==> src/rtl/rs_param.sv <==
// Reservation station: dispatches decoded ops into free slots, snoops the CDB
// for operand wakeup and issues the oldest-indexed ready entry to execution.
module rs_param #(
  parameter int RS_SIZE   = 8,
  parameter int TAG_W     = 4,
  parameter int DATA_W    = 32,
  parameter int OP_W      = 6,
  parameter int IMM_W     = 32,
  parameter int ADDR_W    = 32,
  parameter int CDB_PORTS = 2
) (
  input  logic                       clk,
  input  logic                       rst,
  input  logic                       rdy,
  input  logic                       flush,
  output logic                       if_idle,
  input  logic                       if_issue_rs,
  input  logic [TAG_W-1:0]           dest_rs,
  input  logic [OP_W-1:0]            op_type_to_rs,
  input  logic [TAG_W-1:0]           tag_rs1_to_rs,
  input  logic [TAG_W-1:0]           tag_rs2_to_rs,
  input  logic [DATA_W-1:0]          data_rs1_to_rs,
  input  logic [DATA_W-1:0]          data_rs2_to_rs,
  input  logic [IMM_W-1:0]           imm_to_rs,
  input  logic [ADDR_W-1:0]          pc_to_rs,
  input  logic [CDB_PORTS-1:0]       cdb_valid,
  input  logic [CDB_PORTS*TAG_W-1:0] cdb_tag,
  input  logic [CDB_PORTS*DATA_W-1:0] cdb_data,
  output logic                       ex_valid,
  input  logic                       ex_ready,
  output logic [OP_W-1:0]            ex_op,
  output logic [DATA_W-1:0]          ex_v1,
  output logic [DATA_W-1:0]          ex_v2,
  output logic [IMM_W-1:0]           ex_imm,
  output logic [ADDR_W-1:0]          ex_pc,
  output logic [TAG_W-1:0]           ex_dest
);

  localparam int IDX_W = $clog2(RS_SIZE);

  logic [RS_SIZE-1:0] busy;
  logic [OP_W-1:0]    e_op   [RS_SIZE];
  logic [TAG_W-1:0]   e_q1   [RS_SIZE];
  logic [TAG_W-1:0]   e_q2   [RS_SIZE];
  logic [DATA_W-1:0]  e_v1   [RS_SIZE];
  logic [DATA_W-1:0]  e_v2   [RS_SIZE];
  logic [IMM_W-1:0]   e_imm  [RS_SIZE];
  logic [ADDR_W-1:0]  e_pc   [RS_SIZE];
  logic [TAG_W-1:0]   e_dest [RS_SIZE];

  // {hit, data}; lowest-numbered matching port wins, tag 0 never matches
  function automatic logic [DATA_W:0] snoop(input logic [TAG_W-1:0] tag);
    logic [DATA_W:0] r;
    r = '0;
    if (tag != '0) begin
      for (int p = CDB_PORTS - 1; p >= 0; p--) begin
        if (cdb_valid[p] && cdb_tag[p*TAG_W +: TAG_W] == tag)
          r = {1'b1, cdb_data[p*DATA_W +: DATA_W]};
      end
    end
    return r;
  endfunction

  logic [DATA_W:0]  wake1 [RS_SIZE];
  logic [DATA_W:0]  wake2 [RS_SIZE];
  logic [DATA_W:0]  cap1;
  logic [DATA_W:0]  cap2;
  logic [IDX_W-1:0] free_idx;
  logic [IDX_W-1:0] sel_idx;
  logic             sel_found;
  logic             out_free;
  logic             dispatch;

  always_comb begin
    for (int i = 0; i < RS_SIZE; i++) begin
      wake1[i] = snoop(e_q1[i]);
      wake2[i] = snoop(e_q2[i]);
    end
    cap1 = snoop(tag_rs1_to_rs);
    cap2 = snoop(tag_rs2_to_rs);
  end

  always_comb begin
    free_idx  = '0;
    sel_idx   = '0;
    sel_found = 1'b0;
    for (int i = RS_SIZE - 1; i >= 0; i--) begin
      if (!busy[i])
        free_idx = IDX_W'(i);
      if (busy[i] && e_q1[i] == '0 && e_q2[i] == '0) begin
        sel_idx   = IDX_W'(i);
        sel_found = 1'b1;
      end
    end
  end

  assign if_idle  = ~&busy;
  assign out_free = !ex_valid || ex_ready;
  assign dispatch = !flush && if_issue_rs && if_idle;

  // Selection sees pre-edge state, so the slot it frees is never the dispatch target
  always_ff @(posedge clk or negedge rst) begin
    if (!rst) begin
      busy     <= '0;
      ex_valid <= 1'b0;
      ex_op    <= '0;
      ex_v1    <= '0;
      ex_v2    <= '0;
      ex_imm   <= '0;
      ex_pc    <= '0;
      ex_dest  <= '0;
      for (int i = 0; i < RS_SIZE; i++) begin
        e_op[i]   <= '0;
        e_q1[i]   <= '0;
        e_q2[i]   <= '0;
        e_v1[i]   <= '0;
        e_v2[i]   <= '0;
        e_imm[i]  <= '0;
        e_pc[i]   <= '0;
        e_dest[i] <= '0;
      end
    end else if (rdy) begin
      if (flush) begin
        busy     <= '0;
        ex_valid <= 1'b0;
      end else begin
        for (int i = 0; i < RS_SIZE; i++) begin
          if (busy[i] && wake1[i][DATA_W]) begin
            e_q1[i] <= '0;
            e_v1[i] <= wake1[i][DATA_W-1:0];
          end
          if (busy[i] && wake2[i][DATA_W]) begin
            e_q2[i] <= '0;
            e_v2[i] <= wake2[i][DATA_W-1:0];
          end
        end
        if (out_free) begin
          if (sel_found) begin
            ex_valid      <= 1'b1;
            ex_op         <= e_op[sel_idx];
            ex_v1         <= e_v1[sel_idx];
            ex_v2         <= e_v2[sel_idx];
            ex_imm        <= e_imm[sel_idx];
            ex_pc         <= e_pc[sel_idx];
            ex_dest       <= e_dest[sel_idx];
            busy[sel_idx] <= 1'b0;
          end else begin
            ex_valid <= 1'b0;
          end
        end
        if (dispatch) begin
          busy[free_idx]   <= 1'b1;
          e_op[free_idx]   <= op_type_to_rs;
          e_imm[free_idx]  <= imm_to_rs;
          e_pc[free_idx]   <= pc_to_rs;
          e_dest[free_idx] <= dest_rs;
          e_q1[free_idx]   <= cap1[DATA_W] ? '0 : tag_rs1_to_rs;
          e_v1[free_idx]   <= cap1[DATA_W] ? cap1[DATA_W-1:0] : data_rs1_to_rs;
          e_q2[free_idx]   <= cap2[DATA_W] ? '0 : tag_rs2_to_rs;
          e_v2[free_idx]   <= cap2[DATA_W] ? cap2[DATA_W-1:0] : data_rs2_to_rs;
        end
      end
    end
  end

endmodule

==> config.mk <==
export PLATFORM = ihp-sg13g2
export DESIGN_NAME = rs_param
export DESIGN_NICKNAME = d
export VERILOG_FILES = /design/src/rtl/rs_param.sv
export SDC_FILE = /design/constraint.sdc
export NUM_CORES = 2
export LEC_CHECK = 0
export BUFFER_PORTS_ARGS = -buffer_cell sg13g2_buf_2
export CORE_MARGIN = 18
export CORE_UTILIZATION = 61
export DETAILED_ROUTE_END_ITERATION = 6
export GPL_TIMING_DRIVEN = 0
export PLACE_DENSITY = 0.82
export SYNTH_ARGS = -nofsm -noshare
export SYNTH_HDL_FRONTEND = slang
export SYNTH_SLANG_ARGS = --single-unit
==> constraint.sdc <==
create_clock -name clk -period 1.8 [get_ports clk]
set_input_delay 0 -clock clk [delete_from_list [all_inputs] [get_ports clk]]
set_output_delay 0 -clock clk [all_outputs]
set_load 0.01 [all_outputs]
==> ihp-sg13g2_excerpts/config.mk <==
# Some lines of ihp-sg13g2/config.mk
# A value set with ?= is a default, which the design's own settings replace.
export DONT_USE_CELLS += \
sg13g2_lgcp_1 \
sg13g2_sighold \
sg13g2_slgcp_1 \
sg13g2_dfrbp_2
export MIN_ROUTING_LAYER    ?= Metal2
export MAX_ROUTING_LAYER    ?= Metal5
==> ihp-sg13g2_excerpts/tech.lef <==
# Some lines of ihp-sg13g2/lef/sg13g2_tech.lef
LAYER Metal2
  TYPE ROUTING ;
  DIRECTION VERTICAL ;
  PITCH 0.48 ;
  WIDTH 0.20 ;
END Metal2
LAYER Metal3
  TYPE ROUTING ;
  DIRECTION HORIZONTAL ;
  PITCH 0.42 ;
  WIDTH 0.20 ;
END Metal3
LAYER Metal4
  TYPE ROUTING ;
  DIRECTION VERTICAL ;
  PITCH 0.48 ;
  WIDTH 0.20 ;
END Metal4
LAYER Metal5
  TYPE ROUTING ;
  DIRECTION HORIZONTAL ;
  PITCH 0.42 ;
  WIDTH 0.20 ;
END Metal5
# Some lines of ihp-sg13g2/lef/sg13g2_stdcell.lef
SITE CoreSite
  CLASS CORE ;
  SIZE 0.48 BY 3.78 ;
END CoreSite
==> ihp-sg13g2_excerpts/setRC.tcl <==
# Some lines of ihp-sg13g2/setRC.tcl
# Resistance in kohm and capacitance in pF, per um of wire. Final timing uses extracted values instead.
set_layer_rc -layer Metal2 -resistance 2.53519E-03 -capacitance 1.69121E-04
set_layer_rc -layer Metal3 -resistance 1.54329E-03 -capacitance 1.82832E-04
set_layer_rc -layer Metal4 -resistance 6.31424E-04 -capacitance 1.66454E-04
set_layer_rc -layer Metal5 -resistance 6.84051E-04 -capacitance 8.57431E-05
set_wire_rc -signal -resistance 2.07259E-03 -capacitance 1.73072E-04
set_wire_rc -clock -resistance 2.48603E-03 -capacitance 1.44812E-04
==> ihp-sg13g2_excerpts/cells.lib <==
/* Parts of the Liberty data used for synthesis and timing (excerpt, values as in the source). It
   holds, for a selection of cell families, the type with the most instances after synthesis. It
   also covers part of the worst setup path after layout. Some of that path's arcs have their delay
   table, in full. Everything else is left out. */
/* ihp-sg13g2/lib/sg13g2_stdcell_typ_1p20V_25C.lib */
library (sg13g2_stdcell_typ_1p20V_25C) {
  delay_model : table_lookup;
  capacitive_load_unit (1,pf);
  leakage_power_unit : "1pW";
  time_unit : "1ns";
  voltage_unit : "1V";
  nom_temperature : 25;
  nom_voltage : 1.2;
  operating_conditions (sg13g2_stdcell_typ_1p20V_25C) {
    process : 1;
    temperature : 25;
    voltage : 1.2;
  }
  lu_table_template (TIMING_DELAY_7x7ds1) {
    variable_1 : input_net_transition;
    variable_2 : total_output_net_capacitance;
  }
  cell (sg13g2_a22oi_1) {
    area : 10.8486;
    cell_leakage_power : 138.865;
    pin (Y) {
      direction : "output";
      function : "!((A1*A2)+(B1*B2))";
    }
    pin (A1) {
      direction : "input";
      capacitance : 0.00310361;
      rise_capacitance : 0.00308057;
      fall_capacitance : 0.00312665;
    }
    pin (A2) {
      direction : "input";
      capacitance : 0.00309569;
      rise_capacitance : 0.00314706;
      fall_capacitance : 0.00304433;
    }
    pin (B1) {
      direction : "input";
      capacitance : 0.00303787;
      rise_capacitance : 0.00317505;
      fall_capacitance : 0.0029007;
    }
    pin (B2) {
      direction : "input";
      capacitance : 0.00301539;
      rise_capacitance : 0.00307879;
      fall_capacitance : 0.002952;
    }
  }
  cell (sg13g2_and3_1) {
    area : 12.7008;
    pin (X) {
      direction : "output";
      function : "(A*B*C)";
      timing () {
        related_pin : "B";
        timing_sense : positive_unate;
        timing_type : combinational;
        cell_rise (TIMING_DELAY_7x7ds1) {
          index_1 ("0.0186, 0.0966, 0.174, 0.3294, 0.6408, 1.263, 2.5074");
          index_2 ("0.001, 0.0234, 0.039, 0.0648, 0.108, 0.18, 0.3");
          values ( \
            "0.0991048, 0.174572, 0.218677, 0.290269, 0.409874, 0.608918, 0.940411", \
            "0.129781, 0.205969, 0.250111, 0.321909, 0.441341, 0.640349, 0.971786", \
            "0.152556, 0.230409, 0.27465, 0.346648, 0.466386, 0.665333, 0.997062", \
            "0.186527, 0.267492, 0.311633, 0.383739, 0.503387, 0.701837, 1.03332", \
            "0.234867, 0.322889, 0.367178, 0.438386, 0.558913, 0.758174, 1.09012", \
            "0.300565, 0.402416, 0.448567, 0.520572, 0.640538, 0.838875, 1.17102", \
            "0.391261, 0.51569, 0.567002, 0.641074, 0.761564, 0.960369, 1.2917" \
          );
        }
      }
    }
    pin (A) {
      direction : "input";
      capacitance : 0.00253572;
      rise_capacitance : 0.0025286;
      fall_capacitance : 0.00254283;
    }
    pin (B) {
      direction : "input";
      capacitance : 0.00251441;
      rise_capacitance : 0.00255653;
      fall_capacitance : 0.00247229;
    }
    pin (C) {
      direction : "input";
      capacitance : 0.00252248;
      rise_capacitance : 0.00257661;
      fall_capacitance : 0.00246835;
    }
  }
  cell (sg13g2_buf_1) {
    area : 7.2576;
    cell_leakage_power : 110.317;
    pin (X) {
      direction : "output";
      function : "A";
    }
    pin (A) {
      direction : "input";
      capacitance : 0.00226339;
      rise_capacitance : 0.00229273;
      fall_capacitance : 0.00223405;
    }
  }
  cell (sg13g2_buf_4) {
    area : 14.5152;
    pin (X) {
      direction : "output";
      function : "A";
      timing () {
        related_pin : "A";
        timing_sense : positive_unate;
        timing_type : combinational;
        cell_rise (TIMING_DELAY_7x7ds1) {
          index_1 ("0.0186, 0.0966, 0.174, 0.3294, 0.6408, 1.263, 2.5074");
          index_2 ("0.001, 0.0936, 0.156, 0.2592, 0.432, 0.72, 1.2");
          values ( \
            "0.0708627, 0.146472, 0.190494, 0.262318, 0.382614, 0.582578, 0.915767", \
            "0.112562, 0.189354, 0.233147, 0.305124, 0.425221, 0.625319, 0.958699", \
            "0.142069, 0.221334, 0.264958, 0.336668, 0.456993, 0.657009, 0.989728", \
            "0.186016, 0.270647, 0.313167, 0.384914, 0.504516, 0.704125, 1.03711", \
            "0.250398, 0.343617, 0.387176, 0.458528, 0.576566, 0.774763, 1.10751", \
            "0.343592, 0.452729, 0.497676, 0.567669, 0.685707, 0.882699, 1.21466", \
            "0.476174, 0.609273, 0.659483, 0.731131, 0.84833, 1.04444, 1.3752" \
          );
        }
      }
    }
    pin (A) {
      direction : "input";
      capacitance : 0.00370215;
      rise_capacitance : 0.0038592;
      fall_capacitance : 0.00354511;
    }
  }
  cell (sg13g2_dfrbpq_1) {
    area : 48.9888;
    cell_leakage_power : 510.516;
    pin (Q) {
      direction : "output";
      function : "IQ";
    }
    pin (CLK) {
      direction : "input";
      capacitance : 0.00276968;
      rise_capacitance : 0.00296935;
      fall_capacitance : 0.00253673;
    }
    pin (D) {
      direction : "input";
      capacitance : 0.00141962;
      rise_capacitance : 0.00140953;
      fall_capacitance : 0.00142972;
    }
    pin (RESET_B) {
      direction : "input";
      capacitance : 0.00508666;
      rise_capacitance : 0.00509659;
      fall_capacitance : 0.00507838;
    }
    ff (IQ,IQN) {
      clear : "RESET_B'";
      clocked_on : "CLK";
      next_state : "D";
    }
  }
  cell (sg13g2_mux2_1) {
    area : 18.144;
    cell_leakage_power : 246.339;
    pin (X) {
      direction : "output";
      function : "(!S*A0)+(S*A1)";
    }
    pin (A0) {
      direction : "input";
      capacitance : 0.00278055;
      rise_capacitance : 0.00282301;
      fall_capacitance : 0.00273808;
    }
    pin (A1) {
      direction : "input";
      capacitance : 0.00288461;
      rise_capacitance : 0.0029269;
      fall_capacitance : 0.00284232;
    }
    pin (S) {
      direction : "input";
      capacitance : 0.00505031;
      rise_capacitance : 0.00509659;
      fall_capacitance : 0.00500403;
    }
  }
  cell (sg13g2_nor4_2) {
    area : 21.7728;
    pin (Y) {
      direction : "output";
      function : "!(A+B+C+D)";
      timing () {
        related_pin : "A";
        timing_sense : negative_unate;
        timing_type : combinational;
        cell_rise (TIMING_DELAY_7x7ds1) {
          index_1 ("0.0186, 0.0966, 0.174, 0.3294, 0.6408, 1.263, 2.5074");
          index_2 ("0.001, 0.0468, 0.078, 0.1296, 0.216, 0.36, 0.6");
          values ( \
            "0.111204, 0.386114, 0.570494, 0.875226, 1.38517, 2.23498, 3.65122", \
            "0.13666, 0.41212, 0.597162, 0.9026, 1.41326, 2.26325, 3.67965", \
            "0.153314, 0.431654, 0.616906, 0.92241, 1.43355, 2.28362, 3.69974", \
            "0.175937, 0.465974, 0.651832, 0.95763, 1.47227, 2.31937, 3.73643", \
            "0.202236, 0.523651, 0.715443, 1.02435, 1.53574, 2.3867, 3.80406", \
            "0.226634, 0.61119, 0.819002, 1.14323, 1.66535, 2.51877, 3.93516", \
            "0.251214, 0.738489, 0.981652, 1.3404, 1.89618, 2.77534, 4.20275" \
          );
        }
      }
    }
    pin (A) {
      direction : "input";
      capacitance : 0.00575888;
      rise_capacitance : 0.00569235;
      fall_capacitance : 0.0058254;
    }
    pin (B) {
      direction : "input";
      capacitance : 0.00571716;
      rise_capacitance : 0.00569981;
      fall_capacitance : 0.0057345;
    }
    pin (C) {
      direction : "input";
      capacitance : 0.00567206;
      rise_capacitance : 0.00570015;
      fall_capacitance : 0.00564397;
    }
    pin (D) {
      direction : "input";
      capacitance : 0.00553397;
      rise_capacitance : 0.00571868;
      fall_capacitance : 0.00534926;
    }
  }
  cell (sg13g2_o21ai_1) {
    area : 9.072;
    cell_leakage_power : 126.64;
    pin (Y) {
      direction : "output";
      function : "!((A1+A2)*B1)";
    }
    pin (A1) {
      direction : "input";
      capacitance : 0.00337155;
      rise_capacitance : 0.00346418;
      fall_capacitance : 0.00327892;
    }
    pin (A2) {
      direction : "input";
      capacitance : 0.0033406;
      rise_capacitance : 0.00352754;
      fall_capacitance : 0.00315366;
    }
    pin (B1) {
      direction : "input";
      capacitance : 0.00320963;
      rise_capacitance : 0.00329962;
      fall_capacitance : 0.00311964;
    }
  }
}
Cells and area after synthesis, for the excerpt's cell types:

Cells by type
* dfrbpq_1: count 1315, total area 64420.3 sq um
* mux2_1: count 1210, total area 21954.2 sq um
* o21ai_1: count 821, total area 7448.1 sq um
* a22oi_1: count 761, total area 8255.8 sq um
* buf_1: count 453, total area 3287.7 sq um
* buf_4: count 184, total area 2670.8 sq um
* and3_1: count 116, total area 1473.3 sq um
* nor4_2: count 20, total area 435.5 sq um
* other types (26): count 1971, total area 20929.1 sq um
* total: count 6851, total area 130874.8 sq um

Cell delays on the worst setup path of the routed design:

Loads are pin plus wire capacitance. Wire resistance can move a delay away from a plain table lookup.

* path kind: register -> register
* clock arrival at the launching flip-flop: 0.4299 ns

Arcs
* dfrbpq_1: arc CLK -> Q, edge in and out rise -> fall, wire delay to the input 0.0000 ns, slew at the input 0.0246 ns, load 0.0045 pF, arc delay 0.1658 ns, arrival at the output 0.5957 ns
* buf_4: arc A -> X, edge in and out fall -> fall, wire delay to the input 0.0000 ns, slew at the input 0.0238 ns, load 0.0258 pF, arc delay 0.0821 ns, arrival at the output 0.6778 ns
* nor4_2: arc A -> Y, edge in and out fall -> rise, wire delay to the input 0.0002 ns, slew at the input 0.0334 ns, load 0.0053 pF, arc delay 0.1419 ns, arrival at the output 0.8199 ns
* buf_2: arc A -> X, edge in and out rise -> rise, wire delay to the input 0.0000 ns, slew at the input 0.1078 ns, load 0.0201 pF, arc delay 0.1266 ns, arrival at the output 0.9465 ns
* and3_1: arc B -> X, edge in and out rise -> rise, wire delay to the input 0.0007 ns, slew at the input 0.0532 ns, load 0.0222 pF, arc delay 0.1841 ns, arrival at the output 1.1312 ns
* buf_4: arc A -> X, edge in and out rise -> rise, wire delay to the input 0.0006 ns, slew at the input 0.1063 ns, load 0.0388 pF, arc delay 0.1474 ns, arrival at the output 1.2793 ns
* or2_1: arc B -> X, edge in and out rise -> rise, wire delay to the input 0.0010 ns, slew at the input 0.0559 ns, load 0.0048 pF, arc delay 0.0796 ns, arrival at the output 1.3598 ns
* buf_4: arc A -> X, edge in and out rise -> rise, wire delay to the input 0.0000 ns, slew at the input 0.0301 ns, load 0.0288 pF, arc delay 0.0997 ns, arrival at the output 1.4595 ns
* a21o_1: arc B1 -> X, edge in and out rise -> rise, wire delay to the input 0.0002 ns, slew at the input 0.0443 ns, load 0.0250 pF, arc delay 0.1347 ns, arrival at the output 1.5945 ns
* buf_8: arc A -> X, edge in and out rise -> rise, wire delay to the input 0.0010 ns, slew at the input 0.1108 ns, load 0.0787 pF, arc delay 0.1282 ns, arrival at the output 1.7237 ns
* buf_4: arc A -> X, edge in and out rise -> rise, wire delay to the input 0.0004 ns, slew at the input 0.0536 ns, load 0.0830 pF, arc delay 0.1558 ns, arrival at the output 1.8799 ns
* buf_2: arc A -> X, edge in and out rise -> rise, wire delay to the input 0.0028 ns, slew at the input 0.0977 ns, load 0.0348 pF, arc delay 0.1461 ns, arrival at the output 2.0288 ns
* buf_1: arc A -> X, edge in and out rise -> rise, wire delay to the input 0.0006 ns, slew at the input 0.0810 ns, load 0.0839 pF, arc delay 0.3096 ns, arrival at the output 2.3390 ns
* nand2_1: arc B -> Y, edge in and out rise -> fall, wire delay to the input 0.0026 ns, slew at the input 0.3443 ns, load 0.0038 pF, arc delay 0.1133 ns, arrival at the output 2.4549 ns
* and4_1: arc B -> X, edge in and out fall -> fall, wire delay to the input 0.0000 ns, slew at the input 0.0722 ns, load 0.0170 pF, arc delay 0.1364 ns, arrival at the output 2.5914 ns
* a221oi_1: arc C1 -> Y, edge in and out fall -> rise, wire delay to the input 0.0004 ns, slew at the input 0.0649 ns, load 0.0154 pF, arc delay 0.1868 ns, arrival at the output 2.7785 ns

* arrival time: 2.7788 ns
* required time: 2.0364 ns
* slack: -0.7424 ns

==> summary.md <==
| Metric | Value |
|---|---|
| Seq pwr share | `53.4%` |
| Die X | `499 um` |
| Routed Metal4 length | `115 mm` |
| Slew @ Worst Pin | `556 ps` |
| WP data arrival | `2780 ps` |
| Power Density | `559 nW/um2` |
| Via-to-Cell Ratio | `9.04` |
| H-tree levels | `5` |
| Non-Filler Instances | `8481` |
| Area grow syn2layout | `21.8%` |
| Prevailing post-synth register cell | `dfrbpq_1` |
| Final instance area | `159000 um2` |
| Port bufs | `208` |
| WL Metal2 | `183 mm` |
| Psw | `20.4 mW` |
| Final HPWL DP | `377 mm` |
| FF+latch count, synth | `1315` |
| Slew margin rel. | `77.8%` |
| Yosys Warn Count | `1` |
| CP max stage cell | `buf_1` |
| Root Driver | `buf_16` |
| LEAKAGE | `5020 nW` |
| Largest stage delay on the critical path | `310 ps` |
| Iteration-0 DRC Markers | `12100` |
| Setup Skew | `28.1 ps` |
| Via count | `76600` |
| Syn nets | `7077` |
| Failing checks | `DRC, fanout limit, setup timing` |
| Peak VDD IR | `12900 uV` |
| Crit start category | `flop` |
| Well tap count | `0` |
| Die area | `249000 um2` |
| First-pass GRT wire length | `672 mm` |
| DRT Wirelength | `520 mm` |
| CTS Sinks | `1315` |
| Max-fanout violation count | `1` |
| Syn avg cell area | `19.1 um2` |
| Worst hold margin | `86.9 ps` |
| Via count of the first global-routing pass | `68600` |
| Total of max-cap violations | `0` |
| CTS Buf Count | `214` |
| Core box area | `213000 um2` |
| N_diodes | `0` |
| Fin crit share | `141%` |
| Combinational Power Share | `15.5%` |
| Initial antenna violation count | `1` |
| Worst path most repeated cell | `buf_4` |
| Post-route ant nets | `0` |
| # fillers | `7582` |
| Placement row count | `122` |
| Initial core utilization | `61.3%` |
| Crit path time final | `2540 ps` |
| # IOs | `366` |
| Clk Latency, worst-skew pair | `450 ps` |
| Cell taking the most area after synthesis | `dfrbpq_1` |
| Delay-heaviest family, CP | `buffers and inverters` |
| Switching share of total power | `23.0%` |
| Routed len/inst | `61.3 um` |
| GP Congestion | `0.632` |
| DP Area | `139000 um2` |
| Fmax | `393 MHz` |
| Hold Path Class | `input port to flop` |
| Endpoint kind of the worst setup timing path | `flop` |
| Distinct cells, synth | `34` |
| Endpoints failing setup | `771` |
| Worst path bufs/invs | `8` |
| Largest net degree at the start of global routing | `17` |
| Top cells by count, synth | `dfrbpq_1 (1315), mux2_1 (1210), o21ai_1 (821)` |
| Post-Syn Instances | `6851` |
| Post-synth top area share | `49.2%` |
| Share of cells above drive strength 1 | `17.5%` |
| RSZ-0062 raised after global routing | `yes` |
| Final hold viol count | `0` |
| Wire length on Metal3 | `201 mm` |
| Pins Over Slew Limit | `0` |
| Count leader, synth | `dfrbpq_1` |
| Dpl cells | `7974` |
| Fin Setup TNS | `-148190 ps` |
| Die Ht | `499 um` |
| Seq/Total Area, Yosys | `49.2%` |
| Cell Area, Synth | `131000 um2` |
| Required time worst endpoint | `2040 ps` |
| Net count reported at finish | `8703` |
| Status | `complete, but fails checks` |
| P_int | `68.6 mW` |
| Reg clk slew, reported paths | `30 ps` |
| Clock Tree Buf Depth | `4` |
| Post-route worst setup slack | `-742 ps` |
| GRT overflow | `0` |
| Crit-path max FO | `8` |
| GRT Overall Usage | `24.8%` |
| Clock share of power | `31.0%` |
| Cell breakdown of the critical path | `buf_4 > nor4_2 > buf_2 > and3_1 > buf_4 > or2_1 > buf_4 > a21o_1 > buf_8 > buf_4 > buf_2 > buf_1 > nand2_1 > and4_1 > a221oi_1` |
| CP Class | `flop to flop` |
| Ranking of synthesized cells by area | `dfrbpq_1 (49%), mux2_1 (17%), a22oi_1 (6.3%), o21ai_1 (5.7%), a221oi_1 (3.4%)` |
| Detailed Routing Iterations Pass 1 | `7` |
| Post-route DRC violation count | `2` |
| TritonCTS clock tree | `done` |
==> area by class of cell <==
cell class / instances / area (um2) / share of cell area, %
sequential: 1315 / 64400 / 40.4
inverter: 121 / 677 / 0.424
clock buffer: 220 / 9980 / 6.26
buffer: 1009 / 12100 / 7.62
timing repair buffer: 1436 / 17200 / 10.8
multi-input combinational: 4380 / 55000 / 34.5
==> routing by layer <==
metal   share of wire (%)  GRT usage, %  vias up
Metal5                4.1          2.35        -
Metal4                 22          11.8     1766
Metal3                 39          36.2     9820
Metal2                 35          51.2    35700
Metal1                  -             -    29300
==> cell usage in the layout (no fill, tap or decap), types with 9 or more instances in the layout <==
cell,Yosys,layout
dfrbpq_2,0,10
a22oi_1,761,761
nor3_2,0,13
buf_8,70,205
buf_4,184,306
nor2_1,93,91
buf_1,453,1070
buf_2,316,587
o21ai_1,821,821
and4_1,37,37
nand3_1,53,53
nand2b_1,47,47
mux2_1,1210,1210
and3_1,116,113
nor3_1,53,40
a21o_1,49,49
xor2_1,107,107
nand2_1,390,385
and2_2,3,9
a21oi_1,118,111
dfrbpq_1,1315,1305
nor4_2,20,21
and2_1,127,121
inv_1,120,117
dlygate4sd3_1,0,192
buf_16,12,305
a221oi_1,311,311
nand4_1,13,13
xnor2_1,37,37
==> power groups by stage <==
| stage | Clock [mW] | Combinational (mW) | Sequential [mW] |
|---|---|---|---|
| global placement | 0 | 10.8 | 49.8 |
| CTS | 26.8 | 12.8 | 47.3 |
| finish | 27.7 | 13.8 | 47.6 |
| detailed placement | 0 | 11.9 | 47.6 |
| global route | 28.0 | 14.2 | 47.8 |
| floorplan | 0 | 5.96 | 47.1 |
==> logic make-up (layout without fill, tap and decap cells) <==
| family | count (synthesis) | count (layout) | share of synthesized area [%] |
|---|---|---|---|
| buffers and inverters | 1156 | 2786 | 8.93 |
| and+or+nand+nor | 965 | 965 | 6.73 |
| xor gates and xnor gates | 144 | 144 | 1.60 |
| DFF | 1315 | 1315 | 49.2 |
| muxes | 1210 | 1210 | 16.8 |
| AOI/OAI and AO/OA | 2061 | 2061 | 16.8 |
==> worst reg2reg max path, stage by stage (launching register included) <==
cell and delay [ps]:
dfrbpq_1 170, buf_4 80, nor4_2 140, buf_2 130, and3_1 180, buf_4 150, or2_1 80, buf_4 100
a21o_1 130, buf_8 130, buf_4 160, buf_2 150, buf_1 310, nand2_1 120, and4_1 140, a221oi_1 190
==> timing repair <==
item,in CTS,in global routing
endpoints found under the hold margin,897,2
gates resized for setup,455,545
cloned,0,0
endpoints found under the setup margin,1234,1195
pin swaps,57,110
hold buffers,190,2
setup buffers,44,79
==> path summary, 6_finish.rpt <==
kind                         endpoint         from  cells past startpoint  slack [ps]
min                         e_v1[192]  cdb_data[0]                      4          90
max in group asynchronous  ex_imm[17]          rst                      8        -100
max                         ex_v2[18]     e_q2[25]                     15        -740
min reg2reg                 e_v2[194]    e_v2[194]                      2         280
max reg2reg                 ex_v2[18]     e_q2[25]                     15        -740
min in group asynchronous   ex_pc[14]          rst                      3         410
==> flip-flops by register name, indices dropped and copies added, names as in the netlist <==
register and cells:
e_imm 256, e_op 48, e_q1 32, ex_dest 4, e_pc 256, ex_pc 32, e_dest 32, ex_valid 1
e_q2 32, ex_v1 32, ex_imm 32, ex_op 6, e_v1 256, busy 8, ex_v2 32, e_v2 256
==> per-stage QoR <==
| stage | worst slack, ps | power [mW] | util [%] |
|---|---|---|---|
| global route | -785 | 90.0 | 74.7 |
| global placement | -14850 | 60.6 | 62.2 |
| detailed placement | -1580 | 59.5 | 65.3 |
| floorplan | 225 | 53.0 | - |
| finish | -742 | 89.1 | 74.7 |
| CTS | -628 | 86.9 | 72.8 |
Power figures use the tool's default switching activity.
